$ cat src/rtl/cpu_pkg.sv
// Shared control-unit definitions: IR encodings, one-hot phase constants,
// sequencer state encoding and instruction classes.
package cpu_pkg;

  localparam logic [5:0] OP_RTYPE = 6'b000000;
  localparam logic [5:0] OP_J     = 6'b000010;
  localparam logic [5:0] OP_JAL   = 6'b000011;
  localparam logic [5:0] OP_BEQ   = 6'b000100;
  localparam logic [5:0] OP_BNE   = 6'b000101;
  localparam logic [5:0] OP_ADDIU = 6'b001001;
  localparam logic [5:0] OP_ANDI  = 6'b001100;
  localparam logic [5:0] OP_ORI   = 6'b001101;
  localparam logic [5:0] OP_XORI  = 6'b001110;
  localparam logic [5:0] OP_LW    = 6'b100011;
  localparam logic [5:0] OP_SW    = 6'b101011;

  localparam logic [5:0] FN_JR      = 6'b001000;
  localparam logic [5:0] FN_JALR    = 6'b001001;
  localparam logic [5:0] FN_SYSCALL = 6'b001100;
  localparam logic [5:0] FN_ADD     = 6'b100000;
  localparam logic [5:0] FN_AND     = 6'b100100;
  localparam logic [5:0] FN_OR      = 6'b100101;
  localparam logic [5:0] FN_XOR     = 6'b100110;
  localparam logic [5:0] FN_NOR     = 6'b100111;
  localparam logic [5:0] FN_SLT     = 6'b101010;

  localparam logic [4:0] PH_NONE = 5'b00000;
  localparam logic [4:0] PH_P0   = 5'b00001;
  localparam logic [4:0] PH_P1   = 5'b00010;
  localparam logic [4:0] PH_P2   = 5'b00100;
  localparam logic [4:0] PH_P3   = 5'b01000;
  localparam logic [4:0] PH_P4   = 5'b10000;

  typedef enum logic [2:0] {
    ST_IDLE,
    ST_P0,
    ST_P1,
    ST_P2,
    ST_P3,
    ST_P4,
    ST_HALT
  } state_e;

  typedef enum logic [2:0] {
    CL_ALU,
    CL_LW,
    CL_SW,
    CL_BR,
    CL_SYS,
    CL_ILL
  } iclass_e;

endpackage

$ cat src/rtl/phase_sequencer_if.sv
// Control/status bundle between the phase sequencer and its user.
interface phase_sequencer_if #(
  parameter int unsigned CNT_W = 32
);
  logic             run;
  logic [5:0]       op;
  logic [5:0]       irfunc;
  logic             mem_ready;
  logic [4:0]       p;
  logic             instr_done;
  logic             halted;
  logic             illegal;
  logic [CNT_W-1:0] cycle_cnt;
  logic [CNT_W-1:0] instr_cnt;

  modport master (
    output run, op, irfunc, mem_ready,
    input  p, instr_done, halted, illegal, cycle_cnt, instr_cnt
  );

  modport slave (
    input  run, op, irfunc, mem_ready,
    output p, instr_done, halted, illegal, cycle_cnt, instr_cnt
  );
endinterface

$ cat src/rtl/instr_classifier.sv
// Combinational decode of {op, irfunc} into the sequencing class.
module instr_classifier
  import cpu_pkg::*;
(
  input  logic [5:0] op,
  input  logic [5:0] irfunc,
  output iclass_e    iclass
);

  always_comb begin
    iclass = CL_ILL;
    case (op)
      OP_RTYPE: begin
        case (irfunc)
          FN_ADD, FN_SLT, FN_AND, FN_OR, FN_XOR, FN_NOR,
          FN_JR, FN_JALR:  iclass = CL_ALU;
          FN_SYSCALL:      iclass = CL_SYS;
          default:         iclass = CL_ILL;
        endcase
      end
      OP_ADDIU, OP_ANDI, OP_ORI, OP_XORI,
      OP_J, OP_JAL:        iclass = CL_ALU;
      OP_LW:               iclass = CL_LW;
      OP_SW:               iclass = CL_SW;
      OP_BEQ, OP_BNE:      iclass = CL_BR;
      default:             iclass = CL_ILL;
    endcase
  end

endmodule

$ cat src/rtl/phase_sequencer.sv
// Multicycle phase generator: walks each instruction through its class path,
// stalls on memory, halts on syscall/illegal, and keeps debug counters.
module phase_sequencer
  import cpu_pkg::*;
#(
  parameter int unsigned CNT_W = 32
) (
  input logic               clk,
  input logic               reset,
  phase_sequencer_if.slave  bus
);

  state_e           state_q, state_d;
  iclass_e          class_q, class_d;
  iclass_e          dec_class;
  logic             halted_q, halted_d;
  logic             illegal_q, illegal_d;
  logic [CNT_W-1:0] cycle_cnt_q, cycle_cnt_d;
  logic [CNT_W-1:0] instr_cnt_q, instr_cnt_d;
  logic             retire;
  logic             in_phase;

  instr_classifier u_classifier (
    .op     (bus.op),
    .irfunc (bus.irfunc),
    .iclass (dec_class)
  );

  always_comb begin
    state_d   = state_q;
    class_d   = class_q;
    halted_d  = halted_q;
    illegal_d = illegal_q;
    retire    = 1'b0;
    case (state_q)
      ST_IDLE: if (bus.run) state_d = ST_P0;
      ST_P0:   if (bus.mem_ready) state_d = ST_P1;
      ST_P1: begin
        // Class is latched here so later IR changes cannot redirect the path.
        class_d = dec_class;
        case (dec_class)
          CL_SYS: begin
            state_d  = ST_HALT;
            halted_d = 1'b1;
          end
          CL_ILL: begin
            state_d   = ST_HALT;
            halted_d  = 1'b1;
            illegal_d = 1'b1;
          end
          default: state_d = ST_P2;
        endcase
      end
      ST_P2: begin
        case (class_q)
          CL_BR: begin
            state_d = ST_P0;
            retire  = 1'b1;
          end
          CL_ALU:  state_d = ST_P4;
          default: state_d = ST_P3;
        endcase
      end
      ST_P3: begin
        if (bus.mem_ready) begin
          if (class_q == CL_LW) begin
            state_d = ST_P4;
          end else begin
            state_d = ST_P0;
            retire  = 1'b1;
          end
        end
      end
      ST_P4: begin
        state_d = ST_P0;
        retire  = 1'b1;
      end
      ST_HALT: state_d = ST_HALT;
      default: state_d = ST_IDLE;
    endcase

    in_phase    = state_q inside {ST_P0, ST_P1, ST_P2, ST_P3, ST_P4};
    cycle_cnt_d = cycle_cnt_q + CNT_W'(in_phase);
    instr_cnt_d = instr_cnt_q + CNT_W'(retire);
  end

  always_ff @(posedge clk or negedge reset) begin
    if (!reset) begin
      state_q     <= ST_IDLE;
      class_q     <= CL_ALU;
      halted_q    <= 1'b0;
      illegal_q   <= 1'b0;
      cycle_cnt_q <= '0;
      instr_cnt_q <= '0;
    end else begin
      state_q     <= state_d;
      class_q     <= class_d;
      halted_q    <= halted_d;
      illegal_q   <= illegal_d;
      cycle_cnt_q <= cycle_cnt_d;
      instr_cnt_q <= instr_cnt_d;
    end
  end

  always_comb begin
    bus.p = PH_NONE;
    case (state_q)
      ST_P0:   bus.p = PH_P0;
      ST_P1:   bus.p = PH_P1;
      ST_P2:   bus.p = PH_P2;
      ST_P3:   bus.p = PH_P3;
      ST_P4:   bus.p = PH_P4;
      default: bus.p = PH_NONE;
    endcase
  end

  assign bus.instr_done = retire;
  assign bus.halted     = halted_q;
  assign bus.illegal    = illegal_q;
  assign bus.cycle_cnt  = cycle_cnt_q;
  assign bus.instr_cnt  = instr_cnt_q;

  a_phase_onehot: assert property (@(posedge clk) disable iff (!reset)
    (state_q inside {ST_P0, ST_P1, ST_P2, ST_P3, ST_P4}) |-> $onehot(bus.p));

  a_phase_idle: assert property (@(posedge clk) disable iff (!reset)
    (state_q inside {ST_IDLE, ST_HALT}) |-> (bus.p == PH_NONE));

endmodule

$ cat src/flat_wrapper.sv
// flat-port wrapper written by rule: the top's interface ports become plain ports
module phase_sequencer_flat import cpu_pkg::*;
#(
  parameter int unsigned CNT_W = 32
)
  (clk, reset, bus_run, bus_op, bus_irfunc, bus_mem_ready, bus_p, bus_instr_done, bus_halted, bus_illegal, bus_cycle_cnt, bus_instr_cnt);
  phase_sequencer_if #(.CNT_W(CNT_W)) bus_i ();
  input logic clk;
  input logic reset;
  input wire logic [$bits(bus_i.run)-1:0] bus_run;
  input wire logic [$bits(bus_i.op)-1:0] bus_op;
  input wire logic [$bits(bus_i.irfunc)-1:0] bus_irfunc;
  input wire logic [$bits(bus_i.mem_ready)-1:0] bus_mem_ready;
  output wire logic [$bits(bus_i.p)-1:0] bus_p;
  output wire logic [$bits(bus_i.instr_done)-1:0] bus_instr_done;
  output wire logic [$bits(bus_i.halted)-1:0] bus_halted;
  output wire logic [$bits(bus_i.illegal)-1:0] bus_illegal;
  output wire logic [$bits(bus_i.cycle_cnt)-1:0] bus_cycle_cnt;
  output wire logic [$bits(bus_i.instr_cnt)-1:0] bus_instr_cnt;
  assign bus_i.run = bus_run;
  assign bus_i.op = bus_op;
  assign bus_i.irfunc = bus_irfunc;
  assign bus_i.mem_ready = bus_mem_ready;
  assign bus_p = bus_i.p;
  assign bus_instr_done = bus_i.instr_done;
  assign bus_halted = bus_i.halted;
  assign bus_illegal = bus_i.illegal;
  assign bus_cycle_cnt = bus_i.cycle_cnt;
  assign bus_instr_cnt = bus_i.instr_cnt;
  phase_sequencer #(.CNT_W(CNT_W)) u_core (.clk(clk), .reset(reset), .bus(bus_i));
endmodule
$ cat config.mk
export PLATFORM = ihp-sg13g2
export DESIGN_NAME = phase_sequencer_flat
export DESIGN_NICKNAME = d
export VERILOG_FILES = /design/src/rtl/cpu_pkg.sv /design/src/rtl/phase_sequencer_if.sv /design/src/rtl/instr_classifier.sv /design/src/rtl/phase_sequencer.sv /design/src/flat_wrapper.sv
export SDC_FILE = /design/constraint.sdc
export NUM_CORES = 1
export LEC_CHECK = 0
export BUFFER_PORTS_ARGS = -buffer_cell sg13g2_buf_1
export CAP_MARGIN = 20
export CORE_ASPECT_RATIO = 0.5
export CORE_MARGIN = 25
export CORE_UTILIZATION = 59
export DETAILED_ROUTE_END_ITERATION = 10
export HOLD_SLACK_MARGIN = 0.08
export PLACE_DENSITY = 0.9
export SYNTH_ARGS = -nofsm -noshare
export SYNTH_HDL_FRONTEND = slang
export SYNTH_HIERARCHICAL = 1
export SYNTH_SLANG_ARGS = --single-unit
$ cat constraint.sdc
create_clock -name clk -period 2.33 [get_ports clk]
set_clock_uncertainty 0.15 [all_clocks]
set_input_delay 0.1165 -clock clk [delete_from_list [all_inputs] [get_ports clk]]
set_output_delay 0.1165 -clock clk [all_outputs]
set_load 0.02 [all_outputs]
==> results_tabular.tex, run 1 <==
\begin{tabular}{lr}
\hline
Metric & Value \\
\hline
\multicolumn{2}{l}{\textbf{Run status}} \\
\quad Status & finished with violations \\
\quad Violated checks & fanout limit \\
\multicolumn{2}{l}{\textbf{Detailed routing}} \\
\quad 1st-iter DRT viols & 188 \\
\quad Final WL & 12400 um \\
\quad Avg Vias per Cell & 6.02 \\
\quad DRC viols & 0 \\
\quad Number of routed nets with antenna violations & 0 \\
\quad Initial DRT Pass Iterations & 4 \\
\quad Via count & 2867 \\
\quad Routed length per placed instance & 26.1 um \\
\multicolumn{2}{l}{\textbf{Synth}} \\
\quad Post-synthesis cell type with the largest combined area & dfrbpq\_1 \\
\quad Post-synthesis sequential element count & 72 \\
\quad Most used standard cell by instance count after synthesis & dfrbpq\_1 \\
\quad Post-synthesis instance area & 6500 um\^{}2 \\
\quad Area share of the leading cell type in the synthesized netlist & 54.2\% \\
\quad Sequential cell area fraction in the yosys report & 54.2\% \\
\quad Distinct cell type count after synthesis & 30 \\
\quad Cells after synthesis & 349 \\
\quad Top cells by instance count after synthesis & 72 x dfrbpq\_1, 38 x xnor2\_1, 35 x nand2\_1 \\
\quad Synthesized netlist net count & 365 \\
\quad Top flip-flop cell by instance count after synthesis & dfrbpq\_1 \\
\quad Synth Area per Inst & 18.6 um\^{}2 \\
\quad Warnings from Yosys & 5 \\
\quad Synth top area cells & dfrbpq\_1 54\%, xnor2\_1 8.5\%, xor2\_1 5.8\% \\
\multicolumn{2}{l}{\textbf{Setup path}} \\
\quad Critical path class & reg2reg \\
\quad Element type at the critical path start & flip-flop \\
\quad Arr. time, crit path & 1.82 ns \\
\quad Worst-path fanout max & 8 \\
\quad Kind of capture point of the worst setup path & flip-flop \\
\quad Source of the worst register-to-register timing path & u\_core/state\_q[0] \\
\quad Critical path startpoint & u\_core/state\_q[0] \\
\quad CP Data Required Time & 2.34 ns \\
\multicolumn{2}{l}{\textbf{Finish}} \\
\quad Diodes inserted & 0 \\
\quad Share of layout cells above drive strength 1 & 4.83\% \\
\quad Layout overhead on the synthesized area & 23.3\% \\
\quad Number of filler cells placed in the layout & 417 \\
\quad Final net count & 486 \\
\quad Util after Layout & 75.6\% \\
\multicolumn{2}{l}{\textbf{Clock tree}} \\
\quad Number of buffers on the longest clock path & 2 \\
\quad Number of instances resized during post-cts repair & 0 \\
\quad Clock tree from TritonCTS & done \\
\quad Cell at the root of the clock tree & buf\_8 \\
\quad Clock latency on the worst-skew pair & 0.29 ns \\
\quad Number of sinks on the clock net & 72 \\
\quad H-tree depth & 4 \\
\quad Clock transition at the registers of the reported paths & 0.03 ns \\
\quad TritonCTS buffer count & 17 \\
\multicolumn{2}{l}{\textbf{Placement}} \\
\quad DP HPWL & 9420 um \\
\quad Final Wtd Congestion & 0.544 \\
\quad Number of input and output port buffers inserted & 87 \\
\multicolumn{2}{l}{\textbf{STA}} \\
\quad Transition time at the pin with the least slew margin & 0.466 ns \\
\quad Final-report hold violation count & 0 \\
\quad Unrepaired setup endpoints after global routing & false \\
\quad Max-slew violation count & 0 \\
\quad Setup violation total in the final timing report & 0 \\
\quad Max Clock Freq & 554 MHz \\
\quad Worst slew margin & 81.4\% \\
\quad Max-fanout violation count & 1 \\
\quad Crit share post-route & 77.5\% \\
\quad Final worst path period need & 1.80 ns \\
\quad Sum Neg Setup Slack & 0 ns \\
\multicolumn{2}{l}{\textbf{GRT}} \\
\quad Antenna violations before repair & 0 \\
\quad Overall fraction of global-route tracks in use & 6.95\% \\
\quad Total overflow reported by the global router & 0 \\
\quad Largest net degree at the start of global routing & 17 \\
\quad Number of global-route vias before repair & 2974 \\
\quad First-pass GRT wire length & 19700 um \\
\multicolumn{2}{l}{\textbf{Pwr}} \\
\quad Power per standard cell area & 504 nW/um\^{}2 \\
\quad Pleak & 223 nW \\
\quad Worst-case vdd ir drop & 4.39 mV \\
\quad PnR Total Power & 4.04 mW \\
\multicolumn{2}{l}{\textbf{Floorplanning}} \\
\quad Die ar. & 24700 um\^{}2 \\
\quad Starting density of the core & 61.3\% \\
\quad Floorplan die width & 198 um \\
\quad Tapcells & 0 \\
\quad Number of I/O pins & 88 \\
\quad Die boundary height & 124 um \\
\quad Cell row count & 19 \\
\quad Area of the core region & 10600 um\^{}2 \\
\multicolumn{2}{l}{\textbf{Flow run}} \\
\quad Max-cap viol count & 0 \\
\multicolumn{2}{l}{\textbf{Min path}} \\
\quad Hold path startpoint & bus\_irfunc[5] \\
\quad Path type of the worst min-delay path & in2reg \\
\hline
\end{tabular}
critical path, cell delays in order, from the launching register on:
cell	delay, ns
dfrbpq_1	0.20
buf_1	0.15
inv_1	0.10
a221oi_1	0.29
o21ai_1	0.25
buf_1	0.20
nor4_1	0.21
xor2_1	0.14
per-layer routing:
layer | routed length (um) | part of all wire (%) | up-vias | global-route usage (%)
Metal1 | - | - | 1495 | -
Metal2 | 7170 | 58 | 1311 | 19.0
Metal3 | 4950 | 40 | 61 | 9.84
Metal4 | 304 | 2.4 | 0 | 0
Metal5 | 0 | 0 | - | 0
path summary, 6_finish.rpt:
check | endpoint | slack [ns] | depth (start not counted)
worst max register to register | u_core/bus.instr_cnt[28] | 0.53 | 7
min in group asynchronous | u_core/state_q[2] | 0.38 | 2
worst min-delay path | u_core/class_q[2] | 0.09 | 5
worst max-delay path | u_core/bus.instr_cnt[28] | 0.53 | 7
max in group asynchronous | u_core/bus.instr_cnt[14] | 1.05 | 5
worst min register to register | u_core/bus.instr_cnt[31] | 0.13 | 1
where the power goes:
part / switching (mW) / internal, mW / total, mW
Clock: 0.418 / 1.03 / 1.45
Sequential: 0.118 / 1.89 / 2.01
Combinational: 0.348 / 0.232 / 0.581
cells in the final DEF, fill, tap and decap left out, drive strengths merged:
cell,netlist,final
buf,9,121
dfrbpq,72,72
xnor2,38,38
nand2,35,35
inv,18,26
xor2,26,26
nor2,24,24
nor3,16,16
nand4,15,15
nand3,14,14
nor4,12,12
nand2b,11,11
and2,10,10
nor2b,8,8
dlygate4sd3,0,7
and4,7,7
a221oi,6,6
o21ai,6,6
nand3b,4,4
or2,4,4
a21o,4,4
a21oi,3,3
mux2,3,3
a22oi,2,2
or3,1,1
and3,1,1
flip-flops by register name (all words and copies together) (netlist names):
name / flops
u_core/class_q: 3
u_core/bus.cycle_cnt: 32
u_core/state_q: 3
u_core/bus.instr_cnt: 32
u_core/bus.halted: 1
u_core/bus.illegal: 1
kinds of logic after synthesis:
group / share of synthesized area [%]
xor+xnor: 14.3
flops: 54.2
simple gates: 23.2
compound gates: 3.71
mux: 0.837
buf+inv: 3.77
repair_timing:
action	in CTS	in global routing
hold buffers	7	0
endpoints found under the hold margin	9	0
setup endpoints to repair	0	0
setup buffers	0	0
stage by stage:
stage	hold slack [ns]	cell area (um^2)	setup slack, ns	instances
6_report	0.0943	8020	0.525	476
2_1_floorplan	0.0635	6500	0.921	349
5_1_grt	0.114	8020	0.402	476
4_1_cts	0.0883	8020	0.572	476
3_3_place_gp	0.119	7120	0.670	444
3_5_place_dp	0.123	7120	0.603	444
cell type report:
type | count | area [um^2] | share of cell area, %
clock buffer | 17 | 749 | 9.34
timing repair buffer | 111 | 873 | 10.9
clock inverter | 8 | 43.5 | 0.543
sequential | 72 | 3530 | 44.0
inverter | 18 | 98.0 | 1.22
multi-input combinational | 250 | 2730 | 34.1
Note: power is estimated with default switching activity, not from simulation.
==> run 2, diff against run 1 <==
--- a/config.mk
+++ b/config.mk
@@ -9,10 +9,10 @@
 export CAP_MARGIN = 20
 export CORE_ASPECT_RATIO = 0.5
 export CORE_MARGIN = 25
-export CORE_UTILIZATION = 59
+export CORE_UTILIZATION = 55
 export DETAILED_ROUTE_END_ITERATION = 10
 export HOLD_SLACK_MARGIN = 0.08
-export PLACE_DENSITY = 0.9
+export PLACE_DENSITY = 0.84
 export SYNTH_ARGS = -nofsm -noshare
 export SYNTH_HDL_FRONTEND = slang
 export SYNTH_HIERARCHICAL = 1
==> constraint.sdc (replaced) <==
create_clock -name clk -period 1.85 [get_ports clk]
set_clock_uncertainty 0.15 [all_clocks]
set_input_delay 0.0925 -clock clk [delete_from_list [all_inputs] [get_ports clk]]
set_output_delay 0.0925 -clock clk [all_outputs]
set_load 0.02 [all_outputs]
==> results_tabular.tex, run 2 (synthesized netlist as in run 1, its figures left out) <==
\begin{tabular}{lr}
\hline
Metric & Value \\
\hline
\multicolumn{2}{l}{\textbf{Run status}} \\
\quad Status & finished with violations (unchanged) \\
\quad Violated checks & fanout limit (unchanged) \\
\multicolumn{2}{l}{\textbf{Placement}} \\
\quad DP HPWL & 9670 um (was 9420 um) \\
\quad Placed instance area & 7130 um\^{}2 (was 7120 um\^{}2) \\
\quad Final Wtd Congestion & 0.540 (was 0.544) \\
\quad Number of cells after detailed placement & 447 (was 444) \\
\quad Place WS & 0.208 ns (was 0.603 ns) \\
\quad Number of input and output port buffers inserted & 87 (unchanged) \\
\multicolumn{2}{l}{\textbf{Setup path}} \\
\quad Arr. time, crit path & 1.75 ns (was 1.82 ns) \\
\quad Kind of capture point of the worst setup path & flip-flop (unchanged) \\
\quad Peak per-stage delay on the critical path & 0.43 ns (was 0.29 ns) \\
\quad Critical path class & in2reg (was reg2reg) \\
\quad CP max-delay cell & dlygate4sd3\_1 (was a221oi\_1) \\
\quad Worst-path fanout max & 2 (was 8) \\
\quad FF-to-FF setup slack & 0.13 ns (was 0.53 ns) \\
\quad Family with the most delay on the worst path & buffers and inverters (was compound AO/OA/AOI/OAI gates) \\
\quad Element type at the critical path start & input pin (was flip-flop) \\
\quad Cell type with the highest occurrence count on the critical path & dlygate4sd3\_1 (was buf\_1) \\
\quad Cell Chain, Critical Path & dlygate4sd3\_1 > buf\_1 > nor4\_1 > dlygate4sd3\_1 > nand2b\_1 > a21o\_1 > dlygate4sd3\_1 > mux2\_1 (was buf\_1 > inv\_1 > a221oi\_1 > o21ai\_1 > buf\_1 > nor4\_1 > xor2\_1) \\
\quad CP Data Required Time & 1.87 ns (was 2.34 ns) \\
\quad Buffers and inverters on the worst path & 4 (was 3) \\
\multicolumn{2}{l}{\textbf{GRT}} \\
\quad Total overflow reported by the global router & 0 (unchanged) \\
\quad Number of global-route vias before repair & 2940 (was 2974) \\
\quad Overall fraction of global-route tracks in use & 6.97\% (was 6.95\%) \\
\quad Antenna violations before repair & 0 (unchanged) \\
\quad First-pass GRT wire length & 20500 um (was 19700 um) \\
\quad Largest net degree at the start of global routing & 17 (unchanged) \\
\multicolumn{2}{l}{\textbf{Pwr}} \\
\quad Cell-internal power & 3.99 mW (was 3.16 mW) \\
\quad Total net switching power & 1.10 mW (was 0.884 mW) \\
\quad Proportion of power drawn by the clock network & 35.9\% (about the same) \\
\quad Sw Share & 21.7\% (was 21.9\%) \\
\quad Proportion of power drawn by flip-flops and latches & 49.7\% (about the same) \\
\quad Power per standard cell area & 628 nW/um\^{}2 (was 504 nW/um\^{}2) \\
\quad Logic pwr share & 14.4\% (about the same) \\
\quad PnR Total Power & 5.09 mW (was 4.04 mW) \\
\quad Worst-case vdd ir drop & 11.5 mV (was 4.39 mV) \\
\quad Pleak & 241 nW (was 223 nW) \\
\multicolumn{2}{l}{\textbf{Finish}} \\
\quad Post-route standard cell area excluding fillers & 8100 um\^{}2 (was 8020 um\^{}2) \\
\quad Diodes inserted & 0 (unchanged) \\
\quad Multi-input gate area & 2740 um\^{}2 (was 2730 um\^{}2) \\
\quad Final net count & 492 (was 486) \\
\quad Share of layout cells above drive strength 1 & 4.56\% (was 4.83\%) \\
\quad Most frequent standard cell in the layout excluding fill and tap cells & buf\_1 (unchanged) \\
\quad Sequential standard cell area & 3530 um\^{}2 (unchanged) \\
\quad Layout overhead on the synthesized area & 24.5\% (was 23.3\%) \\
\quad Number of filler cells placed in the layout & 450 (was 417) \\
\quad Most frequent cells in the layout & 107 x buf\_1, 72 x dfrbpq\_1, 38 x xnor2\_1 (was 102 x buf\_1, 72 x dfrbpq\_1, 38 x xnor2\_1) \\
\quad Number of non-filler instances in the completed layout & 482 (was 476) \\
\multicolumn{2}{l}{\textbf{Floorplanning}} \\
\quad Tapcells & 0 (unchanged) \\
\quad Number of I/O pins & 88 (unchanged) \\
\quad Starting density of the core & 59.1\% (was 61.3\%) \\
\quad Die boundary height & 127 um (was 124 um) \\
\quad Floorplan die width & 204 um (was 198 um) \\
\quad Area of the core region & 11000 um\^{}2 (was 10600 um\^{}2) \\
\quad Die ar. & 25900 um\^{}2 (was 24700 um\^{}2) \\
\quad Cell row count & 19 (unchanged) \\
\multicolumn{2}{l}{\textbf{STA}} \\
\quad Max-fanout violation count & 1 (unchanged) \\
\quad Max Clock Freq & 577 MHz \\
\quad Unrepaired setup endpoints after global routing & false (unchanged) \\
\quad Worst slew margin & 84.5\% (was 81.4\%) \\
\quad Setup violation total in the final timing report & 0 (unchanged) \\
\quad Final-report hold violation count & 0 (unchanged) \\
\quad Max-slew violation count & 0 (unchanged) \\
\quad Final worst path period need & 1.73 ns \\
\quad Sum Neg Setup Slack & 0 ns (unchanged) \\
\quad Crit share post-route & 93.7\% \\
\quad Transition time at the pin with the least slew margin & 0.389 ns (was 0.466 ns) \\
\quad Post-layout worst setup margin & 0.117 ns (was 0.525 ns) \\
\multicolumn{2}{l}{\textbf{Detailed routing}} \\
\quad Number of routed nets with antenna violations & 0 (unchanged) \\
\quad DRC viols & 0 (unchanged) \\
\quad Routed wl Metal4 & 448 um (was 304 um) \\
\quad Initial DRT Pass Iterations & 4 (unchanged) \\
\quad Final WL & 13100 um (was 12400 um) \\
\quad Routed length per placed instance & 27.1 um (was 26.1 um) \\
\quad Routed length on Metal2 & 7400 um (was 7170 um) \\
\quad Via count & 2918 (was 2867) \\
\quad 1st-iter DRT viols & 182 (was 188) \\
\quad Length of routed Metal3 wiring & 5220 um (was 4950 um) \\
\quad Avg Vias per Cell & 6.05 (was 6.02) \\
\multicolumn{2}{l}{\textbf{Clock tree}} \\
\quad Clock tree from TritonCTS & done (unchanged) \\
\quad TritonCTS buffer count & 17 (unchanged) \\
\quad H-tree depth & 4 (unchanged) \\
\quad Number of buffers on the longest clock path & 2 (unchanged) \\
\quad Cell at the root of the clock tree & buf\_8 (unchanged) \\
\quad Clock latency on the worst-skew pair & 0.29 ns (about the same) \\
\quad Number of sinks on the clock net & 72 (unchanged) \\
\quad Clock transition at the registers of the reported paths & 0.03 ns (about the same) \\
\multicolumn{2}{l}{\textbf{Flow run}} \\
\quad Max-cap viol count & 0 (unchanged) \\
\multicolumn{2}{l}{\textbf{Min path}} \\
\quad Path type of the worst min-delay path & in2reg (unchanged) \\
\hline
\end{tabular}
-- run 2: cell types whose count changed in the layout (fill, tap and decap cells not counted), sizes merged --
cell         delta
dlygate4sd3     +3
buf             +3
-- run 2: tightest hold or removal path, stage by stage --
cell	delay [ns]
buf_1	0.05
nand2b_1	0.05
nand3b_1	0.05
a21o_1	0.15
a221oi_1	0.10
-- run 2: layer usage --
| metal | part of all wire [%] | track usage, % | up-vias |
|---|---|---|---|
| Metal5 | 0 | 0 | - |
| Metal4 | 3.4 | 0 | 0 |
| Metal3 | 40 | 9.71 | 84 |
| Metal2 | 57 | 19.4 | 1321 |
| Metal1 | - | - | 1513 |
-- run 2: through the flow --
step | hold slack [ns] | utilization (%)
CTS | 0.0832 | 73.6
floorplan | 0.0395 | -
global route | 0.0992 | 73.7
detailed placement | 0.119 | 64.9
global placement | 0.118 | 64.9
finish | 0.101 | 73.7
-- run 2: worst paths after layout --
path                                     startpoint                       end  cells past startpoint
max in group asynchronous                     reset  u_core/bus.instr_cnt[31]                      4
setup reg to reg            u_core/bus.instr_cnt[3]  u_core/bus.instr_cnt[31]                      6
setup / recovery                      bus_irfunc[4]         u_core/class_q[2]                      8
hold reg to reg            u_core/bus.cycle_cnt[31]  u_core/bus.cycle_cnt[31]                      1
min in group asynchronous                     reset         u_core/class_q[0]                      2
hold / removal                              bus_run         u_core/state_q[0]                      5
-- run 2: area by class of cell --
cell class	instances	share of cell area (%)
repair buffers	117	11.6
clock buffers	17	9.25
inverters	18	1.21
multi-input cells	250	33.9
flip-flops and latches	72	43.5
clock inverters	8	0.538
-- run 2: power by group through the flow --
stage	Sequential, mW	Clock, mW	Combinational (mW)
6_report	2.53	1.83	0.733
5_1_grt	2.55	1.92	0.815
4_1_cts	2.53	1.85	0.739
3_3_place_gp	2.53	0	0.708
2_1_floorplan	2.60	0	0.451
3_5_place_dp	2.55	0	0.720
-- run 2: repair_timing --
| action | CTS | global route |
|---|---|---|
| hold buffers | 10 | 0 |
| setup buffers | 0 | 0 |
| setup endpoints to repair | 0 | 1 |
| gates resized for setup | 0 | 1 |
| hold endpoints to repair | 8 | 0 |
==> run 3, diff against run 2 <==
--- a/config.mk
+++ b/config.mk
@@ -12,7 +12,7 @@
 export CORE_UTILIZATION = 55
 export DETAILED_ROUTE_END_ITERATION = 10
 export HOLD_SLACK_MARGIN = 0.08
-export PLACE_DENSITY = 0.84
+export PLACE_DENSITY_LB_ADDON = 0.3
 export SYNTH_ARGS = -nofsm -noshare
 export SYNTH_HDL_FRONTEND = slang
 export SYNTH_HIERARCHICAL = 1
==> results_tabular.tex, run 3 (synthesized netlist as in run 1, its figures left out) <==
\begin{tabular}{lr}
\hline
Metric & Value \\
\hline
\multicolumn{2}{l}{\textbf{Finish}} \\
\quad Number of non-filler instances in the completed layout & 482 (unchanged) \\
\quad Most frequent standard cell in the layout excluding fill and tap cells & buf\_1 (unchanged) \\
\quad Number of filler cells placed in the layout & 459 (was 450) \\
\quad Sequential standard cell area & 3530 um\^{}2 (unchanged) \\
\quad Post-route standard cell area excluding fillers & 8080 um\^{}2 (was 8100 um\^{}2) \\
\quad Final net count & 492 (unchanged) \\
\quad Most frequent cells in the layout & 107 x buf\_1, 72 x dfrbpq\_1, 38 x xnor2\_1 (unchanged) \\
\quad Diodes inserted & 0 (unchanged) \\
\quad Multi-input gate area & 2730 um\^{}2 (was 2740 um\^{}2) \\
\quad Util after Layout & 73.5\% (was 73.7\%) \\
\quad Share of layout cells above drive strength 1 & 4.56\% (unchanged) \\
\quad Layout overhead on the synthesized area & 24.3\% (was 24.5\%) \\
\multicolumn{2}{l}{\textbf{Detailed routing}} \\
\quad 1st-iter DRT viols & 222 (was 182) \\
\quad DRC viols & 0 (unchanged) \\
\quad Routed wl Metal4 & 357 um (was 448 um) \\
\quad Initial DRT Pass Iterations & 4 (unchanged) \\
\quad Number of routed nets with antenna violations & 0 (unchanged) \\
\quad Length of routed Metal3 wiring & 5410 um (was 5220 um) \\
\quad Avg Vias per Cell & 6.00 (was 6.05) \\
\quad Routed length on Metal2 & 7020 um (was 7400 um) \\
\quad Final WL & 12800 um (was 13100 um) \\
\quad Routed length per placed instance & 26.5 um (was 27.1 um) \\
\quad Via count & 2893 (was 2918) \\
\multicolumn{2}{l}{\textbf{Floorplanning}} \\
\quad Area of the core region & 11000 um\^{}2 (unchanged) \\
\quad Number of I/O pins & 88 (unchanged) \\
\quad Die boundary height & 127 um (unchanged) \\
\quad Floorplan die width & 204 um (unchanged) \\
\quad Cell row count & 19 (unchanged) \\
\quad Die ar. & 25900 um\^{}2 (unchanged) \\
\quad Starting density of the core & 59.1\% (unchanged) \\
\quad Tapcells & 0 (unchanged) \\
\multicolumn{2}{l}{\textbf{Pwr}} \\
\quad Worst-case vdd ir drop & 14.7 mV (was 11.5 mV) \\
\quad PnR Total Power & 5.08 mW (was 5.09 mW) \\
\quad Pleak & 241 nW (about the same) \\
\quad Power per standard cell area & 629 nW/um\^{}2 (was 628 nW/um\^{}2) \\
\multicolumn{2}{l}{\textbf{Setup path}} \\
\quad Cell Chain, Critical Path & buf\_1 > nand3b\_1 > nor2\_1 > o21ai\_1 > buf\_1 > nor3\_1 > xor2\_1 (was dlygate4sd3\_1 > buf\_1 > nor4\_1 > dlygate4sd3\_1 > nand2b\_1 > a21o\_1 > dlygate4sd3\_1 > mux2\_1) \\
\quad Critical path destination & u\_core/bus.instr\_cnt[20] (was u\_core/class\_q[2]) \\
\quad Kind of capture point of the worst setup path & flip-flop (unchanged) \\
\quad Peak per-stage delay on the critical path & 0.26 ns (was 0.43 ns) \\
\quad Element type at the critical path start & flip-flop (was input pin) \\
\quad CP Data Required Time & 1.87 ns (about the same) \\
\quad Worst-path fanout max & 8 (was 2) \\
\quad CP max-delay cell & o21ai\_1 (was dlygate4sd3\_1) \\
\quad Source of the worst register-to-register timing path & u\_core/state\_q[1] (was u\_core/bus.instr\_cnt[3]) \\
\quad Cell type with the highest occurrence count on the critical path & buf\_1 (was dlygate4sd3\_1) \\
\quad Count of cells along the worst register-to-register path & 7 (was 6) \\
\quad FF-to-FF setup slack & 0.17 ns (was 0.13 ns) \\
\quad Critical path class & reg2reg (was in2reg) \\
\quad Critical path startpoint & u\_core/state\_q[1] (was bus\_irfunc[4]) \\
\quad Arr. time, crit path & 1.70 ns (was 1.75 ns) \\
\quad Reg2reg end & u\_core/bus.instr\_cnt[20] (was u\_core/bus.instr\_cnt[31]) \\
\multicolumn{2}{l}{\textbf{Clock tree}} \\
\quad Clock tree from TritonCTS & done (unchanged) \\
\quad Cell at the root of the clock tree & buf\_8 (unchanged) \\
\quad Clock latency on the worst-skew pair & 0.30 ns (was 0.29 ns) \\
\quad Number of instances resized during post-cts repair & 0 (unchanged) \\
\quad Clock transition at the registers of the reported paths & 0.03 ns (about the same) \\
\quad Number of sinks on the clock net & 72 (unchanged) \\
\quad TritonCTS buffer count & 17 (unchanged) \\
\quad H-tree depth & 4 (unchanged) \\
\quad Buffers inserted during post-CTS setup optimization & 0 (unchanged) \\
\quad Number of buffers on the longest clock path & 2 (unchanged) \\
\multicolumn{2}{l}{\textbf{GRT}} \\
\quad Largest net degree at the start of global routing & 17 (unchanged) \\
\quad Antenna violations before repair & 0 (unchanged) \\
\quad Overall fraction of global-route tracks in use & 6.78\% (was 6.97\%) \\
\quad First-pass GRT wire length & 19700 um (was 20500 um) \\
\quad Number of global-route vias before repair & 2975 (was 2940) \\
\quad Total overflow reported by the global router & 0 (unchanged) \\
\multicolumn{2}{l}{\textbf{Run status}} \\
\quad Violated checks & fanout limit (unchanged) \\
\quad Status & finished with violations (unchanged) \\
\multicolumn{2}{l}{\textbf{STA}} \\
\quad Setup violation total in the final timing report & 0 (unchanged) \\
\quad Final-report hold violation count & 0 (unchanged) \\
\quad Crit share post-route & 91.1\% (was 93.7\%) \\
\quad Final worst path period need & 1.68 ns (was 1.73 ns) \\
\quad Unrepaired setup endpoints after global routing & false (unchanged) \\
\quad Sum Neg Setup Slack & 0 ns (unchanged) \\
\quad Max-slew violation count & 0 (unchanged) \\
\quad Max-fanout violation count & 1 (unchanged) \\
\quad Max Clock Freq & 594 MHz (was 577 MHz) \\
\quad Transition time at the pin with the least slew margin & 0.380 ns (was 0.389 ns) \\
\quad Worst slew margin & 84.8\% (was 84.5\%) \\
\multicolumn{2}{l}{\textbf{Placement}} \\
\quad Final Wtd Congestion & 0.550 (was 0.540) \\
\quad Number of input and output port buffers inserted & 87 (unchanged) \\
\quad Placed instance area & 7140 um\^{}2 (was 7130 um\^{}2) \\
\quad Number of cells after detailed placement & 448 (was 447) \\
\quad DP HPWL & 10100 um (was 9670 um) \\
\multicolumn{2}{l}{\textbf{Min path}} \\
\quad Number of cells traversed by the worst hold path & 5 (unchanged) \\
\quad Path type of the worst min-delay path & in2reg (unchanged) \\
\multicolumn{2}{l}{\textbf{Flow run}} \\
\quad Max-cap viol count & 0 (unchanged) \\
\hline
\end{tabular}
## run 3: cell types whose count changed in the layout (fill, tap and decap cells not counted)
cell | previous run | this run
buf_2 | 0 | 1
dlygate4sd3_1 | 10 | 9
nor4_1 | 8 | 9
nor4_2 | 4 | 3
## run 3: through the flow
stage	setup WS [ns]	hold slack [ns]
6_report	0.165	0.113
5_1_grt	0.0438	0.132
4_1_cts	0.204	0.0922
3_5_place_dp	0.211	0.118
3_3_place_gp	0.263	0.118
2_1_floorplan	0.441	0.0395
## run 3: repair_timing
action	in CTS	in global routing
hold buffers	9	0
endpoints found under the hold margin	9	0
setup endpoints to repair	0	0
## run 3: worst min-delay path by stage
stage                        startpoint                  endpoint  slack [ns]
3_3_place_gp   u_core/bus.instr_cnt[31]  u_core/bus.instr_cnt[31]        0.12
2_1_floorplan                     reset   u_core/bus.cycle_cnt[0]        0.04
6_report                      bus_op[5]         u_core/class_q[0]        0.11
4_1_cts                       bus_op[5]         u_core/class_q[0]        0.09
5_1_grt                       bus_op[5]         u_core/class_q[0]        0.13
3_5_place_dp   u_core/bus.instr_cnt[31]  u_core/bus.instr_cnt[31]        0.12
## run 3: power by group
group | total (mW) | switching [mW] | internal (mW)
combinational | 0.730 | 0.433 | 0.297
sequential | 2.52 | 0.139 | 2.38
clock | 1.83 | 0.526 | 1.30
total | 5.08 | 1.10 | 3.99
## run 3: critical path, delay by kind of cell, from the launching register on
| family | cells | cell delay [ns] |
|---|---|---|
| AND/OR/NAND/NOR | 3 | 0.48 |
| flip-flops | 1 | 0.20 |
| AO/OA/AOI/OAI | 1 | 0.26 |
| buffers and inverters | 2 | 0.33 |
| XOR/XNOR | 1 | 0.13 |
## run 3: final cells by class
type	instances	share of cell area, %
repair buffers	117	11.5
clock buffers	17	9.27
multi-input cells	250	33.8
flip-flops and latches	72	43.6
clock inverters	8	0.539
inverters	18	1.21
## run 3: routing by layer
layer / track usage, % / vias up / share of wire [%]
Metal5: 0 / - / 0
Metal4: 0.157 / 0 / 2.8
Metal3: 10.2 / 83 / 42
Metal2: 17.6 / 1304 / 55
Metal1: - / 1506 / -
